==> config.mk <==
export PLATFORM = asap7
export DESIGN_NAME = regfile_wb_arbiter
export DESIGN_NICKNAME = d
export VERILOG_FILES = /design/src/rtl/regfile_wb_arbiter.sv
export SDC_FILE = /design/constraint.sdc
export NUM_CORES = 1
export LEC_CHECK = 0
export BUFFER_PORTS_ARGS = -buffer_cell BUFx3_ASAP7_75t_R
export CAP_MARGIN = 20
export CORE_MARGIN = 1
export CORE_UTILIZATION = 45
export CORNER = TC
export CTS_CLUSTER_DIAMETER = 15
export CTS_CLUSTER_SIZE = 20
export DETAILED_ROUTE_END_ITERATION = 10
export PLACE_DENSITY_LB_ADDON = 0.08
export SETUP_SLACK_MARGIN = 30.0
export SLEW_MARGIN = 20
export SYNTH_ARGS = -nofsm -noshare
export SYNTH_HDL_FRONTEND = slang
export SYNTH_SLANG_ARGS = --single-unit
==> constraint.sdc <==
# times in ps, capacitances in fF
create_clock -name clk -period 350 [get_ports clk]
set_input_delay 70 -clock clk [delete_from_list [all_inputs] [get_ports clk]]
set_output_delay 70 -clock clk [all_outputs]
set_load 2 [all_outputs]
==> src/rtl/regfile_wb_arbiter.sv <==
// regfile_wb_arbiter
//   Shares the single register-file write port between two write-back
//   requesters with a valid/ready handshake and round-robin arbitration.
//   The winning write is registered and presented on RegWrite/WriteAddr/
//   WriteData for exactly one cycle. Writes to $zero complete the handshake
//   but never raise RegWrite.
//
// Ports
//   clk, rst_n                 clock, asynchronous active-low reset
//   reqN_valid/addr/data       requester N write request (N = 0, 1)
//   reqN_ready                 requester N accepted this cycle (combinational)
//   hold                       stall: no grant while high
//   RegWrite/WriteAddr/WriteData  registered write to the register file
//   prio                       requester that wins the next tie
//   wr_count                   committed non-zero-address writes (wraps)
module regfile_wb_arbiter #(
  parameter int ADDR_W = 5,
  parameter int DATA_W = 32,
  parameter int CNT_W  = 16
) (
  input  logic              clk,
  input  logic              rst_n,
  input  logic              req0_valid,
  input  logic [ADDR_W-1:0] req0_addr,
  input  logic [DATA_W-1:0] req0_data,
  output logic              req0_ready,
  input  logic              req1_valid,
  input  logic [ADDR_W-1:0] req1_addr,
  input  logic [DATA_W-1:0] req1_data,
  output logic              req1_ready,
  input  logic              hold,
  output logic              RegWrite,
  output logic [ADDR_W-1:0] WriteAddr,
  output logic [DATA_W-1:0] WriteData,
  output logic              prio,
  output logic [CNT_W-1:0]  wr_count
);

  logic              prio_q,       prio_d;
  logic              reg_write_q,  reg_write_d;
  logic [ADDR_W-1:0] write_addr_q, write_addr_d;
  logic [DATA_W-1:0] write_data_q, write_data_d;
  logic [CNT_W-1:0]  wr_count_q,   wr_count_d;

  logic [1:0]        grant;
  logic              any_grant;
  logic              wr_en;
  logic [ADDR_W-1:0] sel_addr;
  logic [DATA_W-1:0] sel_data;

  // One-hot grant. rst_n is folded in so both readies read 0 while reset
  // is asserted, even with requests pending.
  always_comb begin
    grant = 2'b00;
    if (rst_n && !hold) begin
      unique case ({req1_valid, req0_valid})
        2'b01:   grant = 2'b01;
        2'b10:   grant = 2'b10;
        2'b11:   grant = prio_q ? 2'b10 : 2'b01;
        default: grant = 2'b00;
      endcase
    end
  end

  assign req0_ready = grant[0];
  assign req1_ready = grant[1];
  assign any_grant  = |grant;
  assign sel_addr   = grant[1] ? req1_addr : req0_addr;
  assign sel_data   = grant[1] ? req1_data : req0_data;
  // A granted write to $zero is consumed but never committed.
  assign wr_en      = any_grant && (sel_addr != '0);

  always_comb begin
    prio_d       = prio_q;
    reg_write_d  = wr_en;
    write_addr_d = write_addr_q;
    write_data_d = write_data_q;
    wr_count_d   = wr_count_q + {{(CNT_W-1){1'b0}}, wr_en};
    if (any_grant) begin
      // The loser of this grant wins the next tie: granted 0 -> prio 1.
      prio_d       = grant[0];
      write_addr_d = sel_addr;
      write_data_d = sel_data;
    end
  end

  always_ff @(posedge clk or negedge rst_n) begin
    if (!rst_n) begin
      prio_q       <= 1'b0;
      reg_write_q  <= 1'b0;
      write_addr_q <= '0;
      write_data_q <= '0;
      wr_count_q   <= '0;
    end else begin
      prio_q       <= prio_d;
      reg_write_q  <= reg_write_d;
      write_addr_q <= write_addr_d;
      write_data_q <= write_data_d;
      wr_count_q   <= wr_count_d;
    end
  end

  assign RegWrite  = reg_write_q;
  assign WriteAddr = write_addr_q;
  assign WriteData = write_data_q;
  assign prio      = prio_q;
  assign wr_count  = wr_count_q;

endmodule

==> flow_metrics.env, run 1 <==
export IMPL_cts_tree="done"
export IMPL_rr_worst_depth=8
export IMPL_r2r_start="prio"
export IMPL_synth_seq_cells=55
export IMPL_grt_pass1_vias=3783
export IMPL_max_freq_mhz=3050
export IMPL_yosysTopAreaCellShare_pct=45.2
export IMPL_wirelength_mm=1.11
export IMPL_power_density_mw_per_mm2=10500
export IMPL_critical_path_class="flop to primary output"
export IMPL_synth_warnings=1
export IMPL_crit_end="req1_ready"
export IMPL_synth_comb_area_leader="compound AO/OA/AOI/OAI gates"
export IMPL_dp_hpwl_um=787
export IMPL_die_x_um=12.1
export IMPL_rows=37
export IMPL_ff2ff_setup_slack_ps=29
export IMPL_grt_pass1_wl_mm=1.77
export IMPL_cp_arrival_ps=258
export IMPL_synth_area_leaders="DFFASRHQNx1 (45%), AOI21x1 (8.8%), OA21x2 (8.0%), OR3x1 (7.2%), AND3x1 (6.6%)"
export IMPL_hp_class="input pin to async pin"
export IMPL_maxCapViolCount=0
export IMPL_diodes=0
export IMPL_ios=136
export IMPL_p_sw_share_pct=34.3
export IMPL_final_nets=604
export IMPL_cp_data_required_time_ps=280
export IMPL_synth_cell_types=24
export IMPL_synth_compound_area_share_pct=19.9
export IMPL_wl_per_cell_um=1.85
export IMPL_endpoint_kind="primary output"
export IMPL_die_h_um=12.1
export IMPL_cts_sinks=55
export IMPL_timing_hold_ws_ps=10.5
export IMPL_route_vias_total=3874
export IMPL_drc_errors=0
export IMPL_syn_to_final_growth_pct=37.0
export IMPL_fin_crit_sh_pct=93.8
export IMPL_path_clk_slew_ps=49
export IMPL_p_comb_share_pct=45.0
export IMPL_maxSlewHeadroom_pct=50.8
export IMPL_viasPerCell=6.46
export IMPL_numCtsBuffers=5
export IMPL_yosysSeqAreaShare_pct=45.2
export IMPL_p_sw_mw=0.227
export IMPL_finalMaxSlewViolations=0
export IMPL_finalCriticalPeriod_ps=328
export IMPL_startpoint_type="flop"
export IMPL_pwr_share_clk_pct=14.4
export IMPL_clk_latency_ps=59
export IMPL_cp_max_fo=3
export IMPL_tightestPinTransition_ps=158
export IMPL_cts_root_buf="BUFx2"
export IMPL_port_buffer_count=135
export IMPL_grt_overflow=0
export IMPL_postSynthAreaPerCell_um2=0.136
export IMPL_drtIter0Drc=85
export IMPL_skew_ps=6.20
export IMPL_hold_viol_final=0
export IMPL_finalSetupViolations=0
export IMPL_postSynthCellCount=340
export IMPL_yosysTopAreaCell="DFFASRHQNx1"
export IMPL_core_um2=101
export IMPL_synth_xor_area_share_pct=5.09
export IMPL_firstDrtPassIters=4
export IMPL_timing_rr_end="wr_count[6]"
export IMPL_drive_gt1_share_pct=40.5
export IMPL_antenna_left=0
export IMPL_status="complete, no violations"
export IMPL_grtUsageTotal_pct=9.16
export IMPL_pwr_share_seq_pct=40.6
export IMPL_critPathLaunch="prio"
export IMPL_ir_worst_vdd_mv=3.27
export IMPL_htree_levels=2
export IMPL_start_util_pct=45.7
export IMPL_gp_congestion=0.536
export IMPL_dieArea_um2=147
export IMPL_synth_area_um2=46.1
export IMPL_clk_path_buf_depth=2
export IMPL_synth_fa_ha_area_share_pct=0
export IMPL_grt_max_degree=72
export IMPL_synth_simple_area_share_pct=19.6
export IMPL_p_int_mw=0.435
export IMPL_n_fill_cell=604
export IMPL_leakagePower_nw=47.1
export IMPL_rsz0062_at_grt="true"
export IMPL_tns_ps=0
==> worst min path at each step <==
stage                     start          end  slack [ps]  cells past startpoint
CTS                       rst_n  wr_count[6]           9                      2
global route              rst_n  wr_count[6]           7                      2
floorplan                 rst_n     RegWrite          49                      0
global placement    wr_count[1]  wr_count[1]          63                      1
detailed placement  wr_count[1]  wr_count[1]          63                      1
finish                    rst_n  wr_count[6]          11                      2
==> power by group through the flow <==
| stage | registers, mW | clock network, mW | logic, mW |
|---|---|---|---|
| 2_1_floorplan | 0.267 | 0 | 0.193 |
| 3_3_place_gp | 0.275 | 0 | 0.294 |
| 3_5_place_dp | 0.275 | 0 | 0.297 |
| 4_1_cts | 0.269 | 0.0980 | 0.300 |
| 5_1_grt | 0.273 | 0.103 | 0.313 |
| 6_report | 0.269 | 0.0950 | 0.298 |
==> kinds of logic (layout without fill, tap and decap cells) <==
kind of cell | Yosys count | count (layout)
simple gates | 98 | 98
buf+inv | 87 | 218
compound gates | 85 | 86
flops | 55 | 55
xor+xnor | 14 | 14
other cells | 1 | 55
==> layout make-up <==
type                    instances  area [um2]  share of cell area (%)
well taps                      74        2.16                    3.41
repair buffers                150        13.6                    21.5
clock inverters                 1      0.0729                   0.115
clock buffers                   7       0.744                    1.18
multi-input cells             198        20.7                    32.8
flip-flops and latches         55        20.8                    33.0
tie cells                      55        2.41                    3.81
inverters                      60        2.65                    4.20
==> worst max-delay path, stage by stage (launching register included) <==
cell and delay, ps:
DFFASRHQNx1 76, AND2x2 29, OR4x1 42, INVx2 17, BUFx12f 19, BUFx6f 15
==> layout by cell type (no fill, tap or decap), drive strengths merged <==
| master | count |
|---|---|
| OA211 | 5 |
| OR4 | 7 |
| AOI21 | 35 |
| BUF | 157 |
| TIEHI | 55 |
| OA21 | 36 |
| INV | 61 |
| NOR2 | 2 |
| OAI21 | 3 |
| AND2 | 2 |
| NAND2 | 1 |
| OR5 | 9 |
| NOR3 | 1 |
| DFFASRHQN | 55 |
| AND4 | 1 |
| OR2 | 2 |
| AND3 | 35 |
| AO21 | 7 |
| XNOR2 | 14 |
| OR3 | 38 |
==> through the flow <==
step | worst slack (ps) | area (um2) | utilization, % | cells | total power, mW
finish | 21.8 | 63.2 | 62.6 | 600 | 0.662
global route | 12.1 | 63.2 | 62.6 | 600 | 0.689
CTS | 21.4 | 63.0 | 62.4 | 599 | 0.667
floorplan | 69.0 | 48.5 | - | 394 | 0.460
detailed placement | 37.7 | 61.3 | 60.7 | 583 | 0.572
global placement | 40.7 | 61.3 | 60.7 | 583 | 0.569
==> registers in the layout (all words and copies together), names as in the netlist <==
register   flops
RegWrite       1
WriteAddr      5
WriteData     32
prio           1
wr_count      16
==> layer usage <==
layer  global-route usage (%)  wire [um]  part of all wire [%]  up-vias
M6                          0          0                     0        0
M7                          0          0                     0        -
M4                       3.39        133                    12       76
M5                       3.84         74                   6.7        0
M3                       17.9        520                    47      315
M2                       20.1        379                    34     2039
M1                          -          -                     -     1444
==> cell usage after synthesis, drive strengths merged <==
| master | n |
|---|---|
| XNOR2 | 14 |
| NAND2 | 1 |
| OR4 | 7 |
| AOI21 | 35 |
| AND4 | 1 |
| OR5 | 9 |
| DFFASRHQN | 55 |
| AND2 | 2 |
| OA211 | 5 |
| AND3 | 35 |
| INV | 60 |
| TIEHI | 1 |
| AO21 | 7 |
| OR2 | 2 |
| OA21 | 36 |
| NOR3 | 1 |
| OAI21 | 2 |
| NOR2 | 2 |
| OR3 | 38 |
| BUF | 27 |
==> timing repair <==
item	CTS	global route
setup buffers	5	0
pin swaps	3	2
endpoints found under the hold margin	5	0
endpoints found under the setup margin	2	13
cloned	2	1
gates resized for setup	5	2
hold buffers	1	0
No activity file was read; power rests on OpenSTA's default activity.
==> run 2: changes to the inputs <==
--- a/config.mk
+++ b/config.mk
@@ -5,15 +5,16 @@
 export SDC_FILE = /design/constraint.sdc
 export NUM_CORES = 1
 export LEC_CHECK = 0
+export ABC_AREA = 1
 export BUFFER_PORTS_ARGS = -buffer_cell BUFx3_ASAP7_75t_R
 export CAP_MARGIN = 20
-export CORE_MARGIN = 1
 export CORE_UTILIZATION = 45
 export CORNER = TC
 export CTS_CLUSTER_DIAMETER = 15
 export CTS_CLUSTER_SIZE = 20
 export DETAILED_ROUTE_END_ITERATION = 10
 export PLACE_DENSITY_LB_ADDON = 0.08
+export REMOVE_ABC_BUFFERS = 1
 export SETUP_SLACK_MARGIN = 30.0
 export SLEW_MARGIN = 20
 export SYNTH_ARGS = -nofsm -noshare
==> run 2 against run 1 <==
  * Utilization up 3.6 points
  * Final cell count up 1.0%
  * Combinational power fell by 11%
  * Register-to-register slack worse by 12 ps
  * Cell area is 0.74% higher
  * Total power down 8.6%
  * Sequential power decreased by 9.7%
  * Clock power up 2%
  * Synthesized cell count is 5.0% lower
  * Clock-buffer cell count did not move
  * Die area down 2.9%
==> flow_metrics.env, run 2 <==
export IMPL_status="complete, no violations"
export IMPL_synth_cell_types=25
export IMPL_clk_latency_ps=59
export IMPL_ys_top_cells_by_count="INVx1 (66), DFFASRHQNx1 (55), AO21x1 (40)"
export IMPL_dp_slack_ps=2.83
export IMPL_synth_seq_cells=55
export IMPL_wl_m4_um=154
export IMPL_cts_root_buf="BUFx2"
export IMPL_syn_to_final_growth_pct=43.0
export IMPL_fin_ws_ps=17.4
export IMPL_cts_sinks=55
export IMPL_die_h_um=11.9
export IMPL_clk_path_buf_depth=2
export IMPL_die_x_um=11.9
export IMPL_hold_viol_final=0
export IMPL_cp_max_fo=5
export IMPL_post_route_util_pct=66.3
export IMPL_drive_gt1_share_pct=37.6
export IMPL_maxSlewHeadroom_pct=45.4
export IMPL_finalMaxSlewViolations=0
export IMPL_yosysSeqAreaShare_pct=46.8
export IMPL_critical_path_class="flop to flop"
export IMPL_multi_input_area_um2=19.2
export IMPL_grt_pass1_wl_mm=1.73
export IMPL_n_fill_cell=558
export IMPL_final_nets=612
export IMPL_maxCapViolCount=0
export IMPL_gp_congestion=0.541
export IMPL_drtIter0Drc=58
export IMPL_core_um2=96.1
export IMPL_port_buffer_count=135
export IMPL_dr_wl_m3_um=504
export IMPL_grt_overflow=0
export IMPL_viasPerCell=6.39
export IMPL_cp_arrival_ps=378
export IMPL_htree_levels=2
export IMPL_finalCriticalPeriod_ps=333
export IMPL_firstDrtPassIters=4
export IMPL_synthArstFlopShare_pct=100
export IMPL_final_area_um2=63.7
export IMPL_synth_area_leaders="DFFASRHQNx1 (47%), AO32x1 (8.4%), AO21x1 (7.9%), INVx1 (6.5%), OR3x1 (6.3%)"
export IMPL_wirelength_mm=1.10
export IMPL_mostFrequentLayoutCell="BUFx3"
export IMPL_antenna_left=0
export IMPL_ios=136
export IMPL_place_area_um2=60.8
export IMPL_mostFrequentLayoutCells="BUFx3 (163), INVx1 (66), DFFASRHQNx1 (55), TIEHIx1 (55), AO21x1 (40)"
export IMPL_max_freq_mhz=3010
export IMPL_layout_area_seq_um2=20.8
export IMPL_hp_class="input pin to flop"
export IMPL_finalSetupViolations=0
export IMPL_drc_errors=0
export IMPL_cp_data_required_time_ps=395
export IMPL_synthFlopType="DFFASRHQNx1"
export IMPL_numCtsBuffers=5
export IMPL_ir_worst_vdd_mv=2.95
export IMPL_cts_tree="done"
export IMPL_yosysTopAreaCell="DFFASRHQNx1"
export IMPL_skew_ps=5.85
export IMPL_power_density_mw_per_mm2=9500
export IMPL_rows=36
export IMPL_postSynthAreaPerCell_um2=0.138
export IMPL_yosysTopAreaCellShare_pct=46.8
export IMPL_grtUsageTotal_pct=9.43
export IMPL_tightestPinTransition_ps=175
export IMPL_synth_area_um2=44.5
export IMPL_synth_warnings=1
export IMPL_post_synth_top_count_cell="INVx1"
export IMPL_tns_ps=0
export IMPL_grt_max_degree=56
export IMPL_route_vias_total=3871
export IMPL_dieArea_um2=143
export IMPL_rsz0062_at_grt="true"
export IMPL_diodes=0
export IMPL_grt_pass1_vias=3745
export IMPL_postSynthCellCount=323
export IMPL_dp_hpwl_um=812
export IMPL_startpoint_type="flop"
export IMPL_endpoint_kind="flop"
export IMPL_path_clk_slew_ps=50
export IMPL_wl_per_cell_um=1.81
export IMPL_route_layer_m2_wl_um=368
export IMPL_holdBufCountCts=0
export IMPL_leakagePower_nw=50.1
export IMPL_start_util_pct=46.4
export IMPL_fin_crit_sh_pct=95.0
export IMPL_largest_register_ffs=32
## run 2: changes by cell type in the layout (fill, tap and decap cells not counted), moves of 13 or more
cell,delta
AO21x1,+33
NOR2x1,+13
AND3x1,-29
OA21x2,-35
AOI21x1,-31
AO32x1,+32
BUFx3,+21
## run 2: final cells by class
| class | instances | area share [%] |
|---|---|---|
| inverter | 71 | 5.13 |
| sequential | 55 | 32.8 |
| timing repair buffer | 167 | 23.6 |
| clock inverter | 1 | 0.115 |
| multi-input combinational | 178 | 30.2 |
| tap | 72 | 3.30 |
| clock buffer | 7 | 1.17 |
| tie | 55 | 3.78 |
## run 2: where the power goes
group / switching, mW / leakage, nW / total (mW) / internal [mW]
sequential: 0.0209 / 9.76 / 0.243 / 0.222
combinational: 0.131 / 39.3 / 0.266 / 0.135
clock: 0.0590 / 0.964 / 0.0965 / 0.0375
## run 2: what timing repair did
action / CTS / global route
setup endpoints to repair: 15 / 17
gates resized for setup: 10 / 2
cloned: 1 / 0
pin swaps: 10 / 10
setup buffers: 13 / 4
## run 2: cell families after synthesis
logic type             share of synthesized area [%]
AND/OR/NAND/NOR                                 18.8
AO/OA/AOI/OAI                                   19.4
buffers and inverters                           10.2
flip-flops                                      46.8
other                                         0.0982
XOR/XNOR                                        4.75
## run 2: worst paths after layout
check                              start             to  slack, ps  cells after the start
max                                 prio    wr_count[2]         17                     10
min                        req0_data[25]  WriteData[25]         37                      3
max reg2reg                         prio    wr_count[2]         17                     10
max in group asynchronous          rst_n   WriteData[9]        261                      2
min in group asynchronous          rst_n   WriteAddr[3]         46                      2
min reg2reg                 WriteAddr[0]   WriteAddr[0]         68                      2
## run 2: worst max-delay path, cell delays in order (launching register included)
cell	delay, ps
DFFASRHQNx1	82
BUFx3	28
AOI21x1	30
AO21x1	29
OAI21x1	18
NAND2x1	18
OAI21x1	22
NOR2x1	24
BUFx3	24
NAND2x1	9
XOR2x2	33
## run 2: per-stage QoR
stage | std cells | hold WS (ps) | power (mW)
6_report | 606 | 37.3 | 0.605
5_1_grt | 606 | 33.8 | 0.626
4_1_cts | 602 | 36.5 | 0.607
3_5_place_dp | 580 | 70.5 | 0.507
3_3_place_gp | 580 | 71.1 | 0.505
2_1_floorplan | 359 | 48.8 | 0.393
## run 2: routing by layer
| layer | part of all wire [%] | GRT usage [%] | vias up |
|---|---|---|---|
| M7 | 0 | 0 | - |
| M6 | 0 | 0 | 0 |
| M5 | 6.1 | 3.60 | 0 |
| M4 | 14 | 4.06 | 76 |
| M3 | 46 | 18.3 | 323 |
| M2 | 34 | 20.6 | 2028 |
| M1 | - | - | 1444 |
==> run 3: changes to the inputs <==
--- a/config.mk
+++ b/config.mk
@@ -8,7 +8,7 @@
 export ABC_AREA = 1
 export BUFFER_PORTS_ARGS = -buffer_cell BUFx3_ASAP7_75t_R
 export CAP_MARGIN = 20
-export CORE_UTILIZATION = 45
+export CORE_UTILIZATION = 35
 export CORNER = TC
 export CTS_CLUSTER_DIAMETER = 15
 export CTS_CLUSTER_SIZE = 20
==> run 3 against run 2 <==
  * Total power is 3.0% higher
  * Clock-buffer cell count unchanged
  * Register-to-register slack improved by 9 ps
  * Wire length is 6.4% higher
  * Flip-flop and latch count did not move
  * Utilization fell by 14 points
  * Setup slack better by 8.7 ps
  * Largest power group unchanged
  * Critical path type is now flop to primary output
  * Die area grew 24%
  * First-iteration DRC count up 22%
  * Non-clock buffer count is 1 lower
  * Maximum frequency grew 2.7%
==> flow_metrics.env, run 3 (same netlist as run 2, synthesis figures left out) <==
export IMPL_antenna_left=0
export IMPL_hold_path_end="WriteData[27]"
export IMPL_syn_to_final_growth_pct=44.8
export IMPL_cts_root_buf="BUFx4"
export IMPL_path_clk_slew_ps=31
export IMPL_dp_cells=590
export IMPL_htree_levels=2
export IMPL_gp_congestion=0.534
export IMPL_cp_data_required_time_ps=280
export IMPL_p_sw_mw=0.214
export IMPL_wirelength_mm=1.17
export IMPL_route_vias_total=3824
export IMPL_cts_tree="done"
export IMPL_final_nets=611
export IMPL_skew_ps=4.02
export IMPL_diodes=0
export IMPL_rows=41
export IMPL_status="complete, no violations"
export IMPL_viasPerCell=6.22
export IMPL_timing_hold_ws_ps=39.3
export IMPL_finalCriticalPeriod_ps=324
export IMPL_layout_area_seq_um2=20.8
export IMPL_critical_path_class="flop to primary output"
export IMPL_clk_path_buf_depth=2
export IMPL_dieArea_um2=176
export IMPL_pwr_share_clk_pct=17.4
export IMPL_grt_max_degree=56
export IMPL_drtIter0Drc=71
export IMPL_p_sw_share_pct=34.3
export IMPL_instances_no_fill=615
export IMPL_tightestPinTransition_ps=175
export IMPL_grt_pass1_vias=3791
export IMPL_final_area_um2=64.5
export IMPL_leakagePower_nw=51.3
export IMPL_n_fill_cell=734
export IMPL_grt_overflow=0
export IMPL_max_freq_mhz=3090
export IMPL_dp_slack_ps=1.74
export IMPL_cts_sinks=55
export IMPL_drc_errors=0
export IMPL_p_int_mw=0.409
export IMPL_hold_viol_final=0
export IMPL_maxSlewHeadroom_pct=45.3
export IMPL_post_route_util_pct=51.9
export IMPL_crit_chain="BUFx3 > NOR2x1 > OR3x2 > BUFx12f > INVx8 > BUFx6f"
export IMPL_maxCapViolCount=0
export IMPL_endpoint_kind="primary output"
export IMPL_tns_ps=0
export IMPL_drive_gt1_share_pct=37.7
export IMPL_pwr_share_seq_pct=39.0
export IMPL_start_util_pct=35.8
export IMPL_cp_slowest_cell="DFFASRHQNx1"
export IMPL_ios=136
export IMPL_startpoint_type="flop"
export IMPL_finalPower_mw=0.623
export IMPL_firstDrtPassIters=4
export IMPL_grt_pass1_wl_mm=1.85
export IMPL_rr_worst_depth=9
export IMPL_core_um2=124
export IMPL_clk_latency_ps=61
export IMPL_finalSetupViolations=0
export IMPL_ff2ff_setup_slack_ps=27
export IMPL_p_comb_share_pct=43.6
export IMPL_holdBufCountCts=0
export IMPL_timing_rr_end="wr_count[15]"
export IMPL_die_x_um=13.3
export IMPL_mostFrequentLayoutCell="BUFx3"
export IMPL_finalMaxSlewViolations=0
export IMPL_max_stage_delay_ps=68
export IMPL_ir_worst_vdd_mv=4.40
export IMPL_fin_ws_ps=26.1
export IMPL_power_density_mw_per_mm2=9660
export IMPL_grtUsageTotal_pct=8.22
export IMPL_hold_depth=3
export IMPL_mostFrequentLayoutCells="BUFx3 (158), INVx1 (66), DFFASRHQNx1 (55), TIEHIx1 (55), AO21x1 (40)"
export IMPL_fin_crit_sh_pct=92.5
export IMPL_r2r_start="prio"
export IMPL_die_h_um=13.3
export IMPL_numCtsBuffers=5
export IMPL_place_area_um2=61.2
export IMPL_largest_register_ffs=32
export IMPL_cp_max_fo=5
export IMPL_port_buffer_count=135
export IMPL_cp_arrival_ps=254
export IMPL_hold_start="req0_data[27]"
export IMPL_rsz0062_at_grt="true"
export IMPL_hp_class="input pin to flop"
export IMPL_wl_per_cell_um=1.89
export IMPL_multi_input_area_um2=19.3
export IMPL_dp_hpwl_um=865
run 3: changes by cell type in the layout (fill, tap and decap cells not counted), sizes merged:
cell  previous run  this run
BUF            174       173
run 3: per-layer routing:
metal  wire length [um]  GRT usage, %  vias up
M1                    -             -     1441
M2                  427          17.1     2042
M3                  565          16.6      260
M4                  109          3.56       81
M5                   61          3.08        0
M6                    0             0        0
M7                    0             0        -
run 3: final cells by class:
| type | count | area share [%] |
|---|---|---|
| repair buffers | 166 | 23.7 |
| inverters | 71 | 5.13 |
| clock inverters | 1 | 0.113 |
| multi-input cells | 178 | 29.9 |
| tie cells | 55 | 3.73 |
| well taps | 82 | 3.71 |
| flip-flops and latches | 55 | 32.3 |
| clock buffers | 7 | 1.38 |
run 3: worst max-delay path, delay by kind of cell (launching register included):
family,cells,cell delay [ps]
buf+inv,4,70
simple gates,2,52
flops,1,68
run 3: worst max path at each step:
stage,endpoint,from,depth (start not counted)
3_3_place_gp,wr_count[10],rst_n,12
3_5_place_dp,wr_count[15],rst_n,12
6_report,req0_ready,prio,6
5_1_grt,wr_count[15],prio,11
2_1_floorplan,wr_count[9],prio,10
4_1_cts,wr_count[15],prio,11
run 3: repair_timing:
item                                    in CTS  in global routing
setup buffers                                9                  7
gates cloned                                 1                  0
resized for setup                           11                  8
endpoints found under the setup margin      12                 17
pin swaps                                   11                 17
run 3: power groups by stage:
stage	logic [mW]	registers (mW)	clock network [mW]
after floorplan	0.146	0.247	0
after global placement	0.261	0.248	0
after detailed placement	0.262	0.249	0
after CTS	0.269	0.243	0.111
after global routing	0.285	0.245	0.116
final	0.271	0.243	0.108
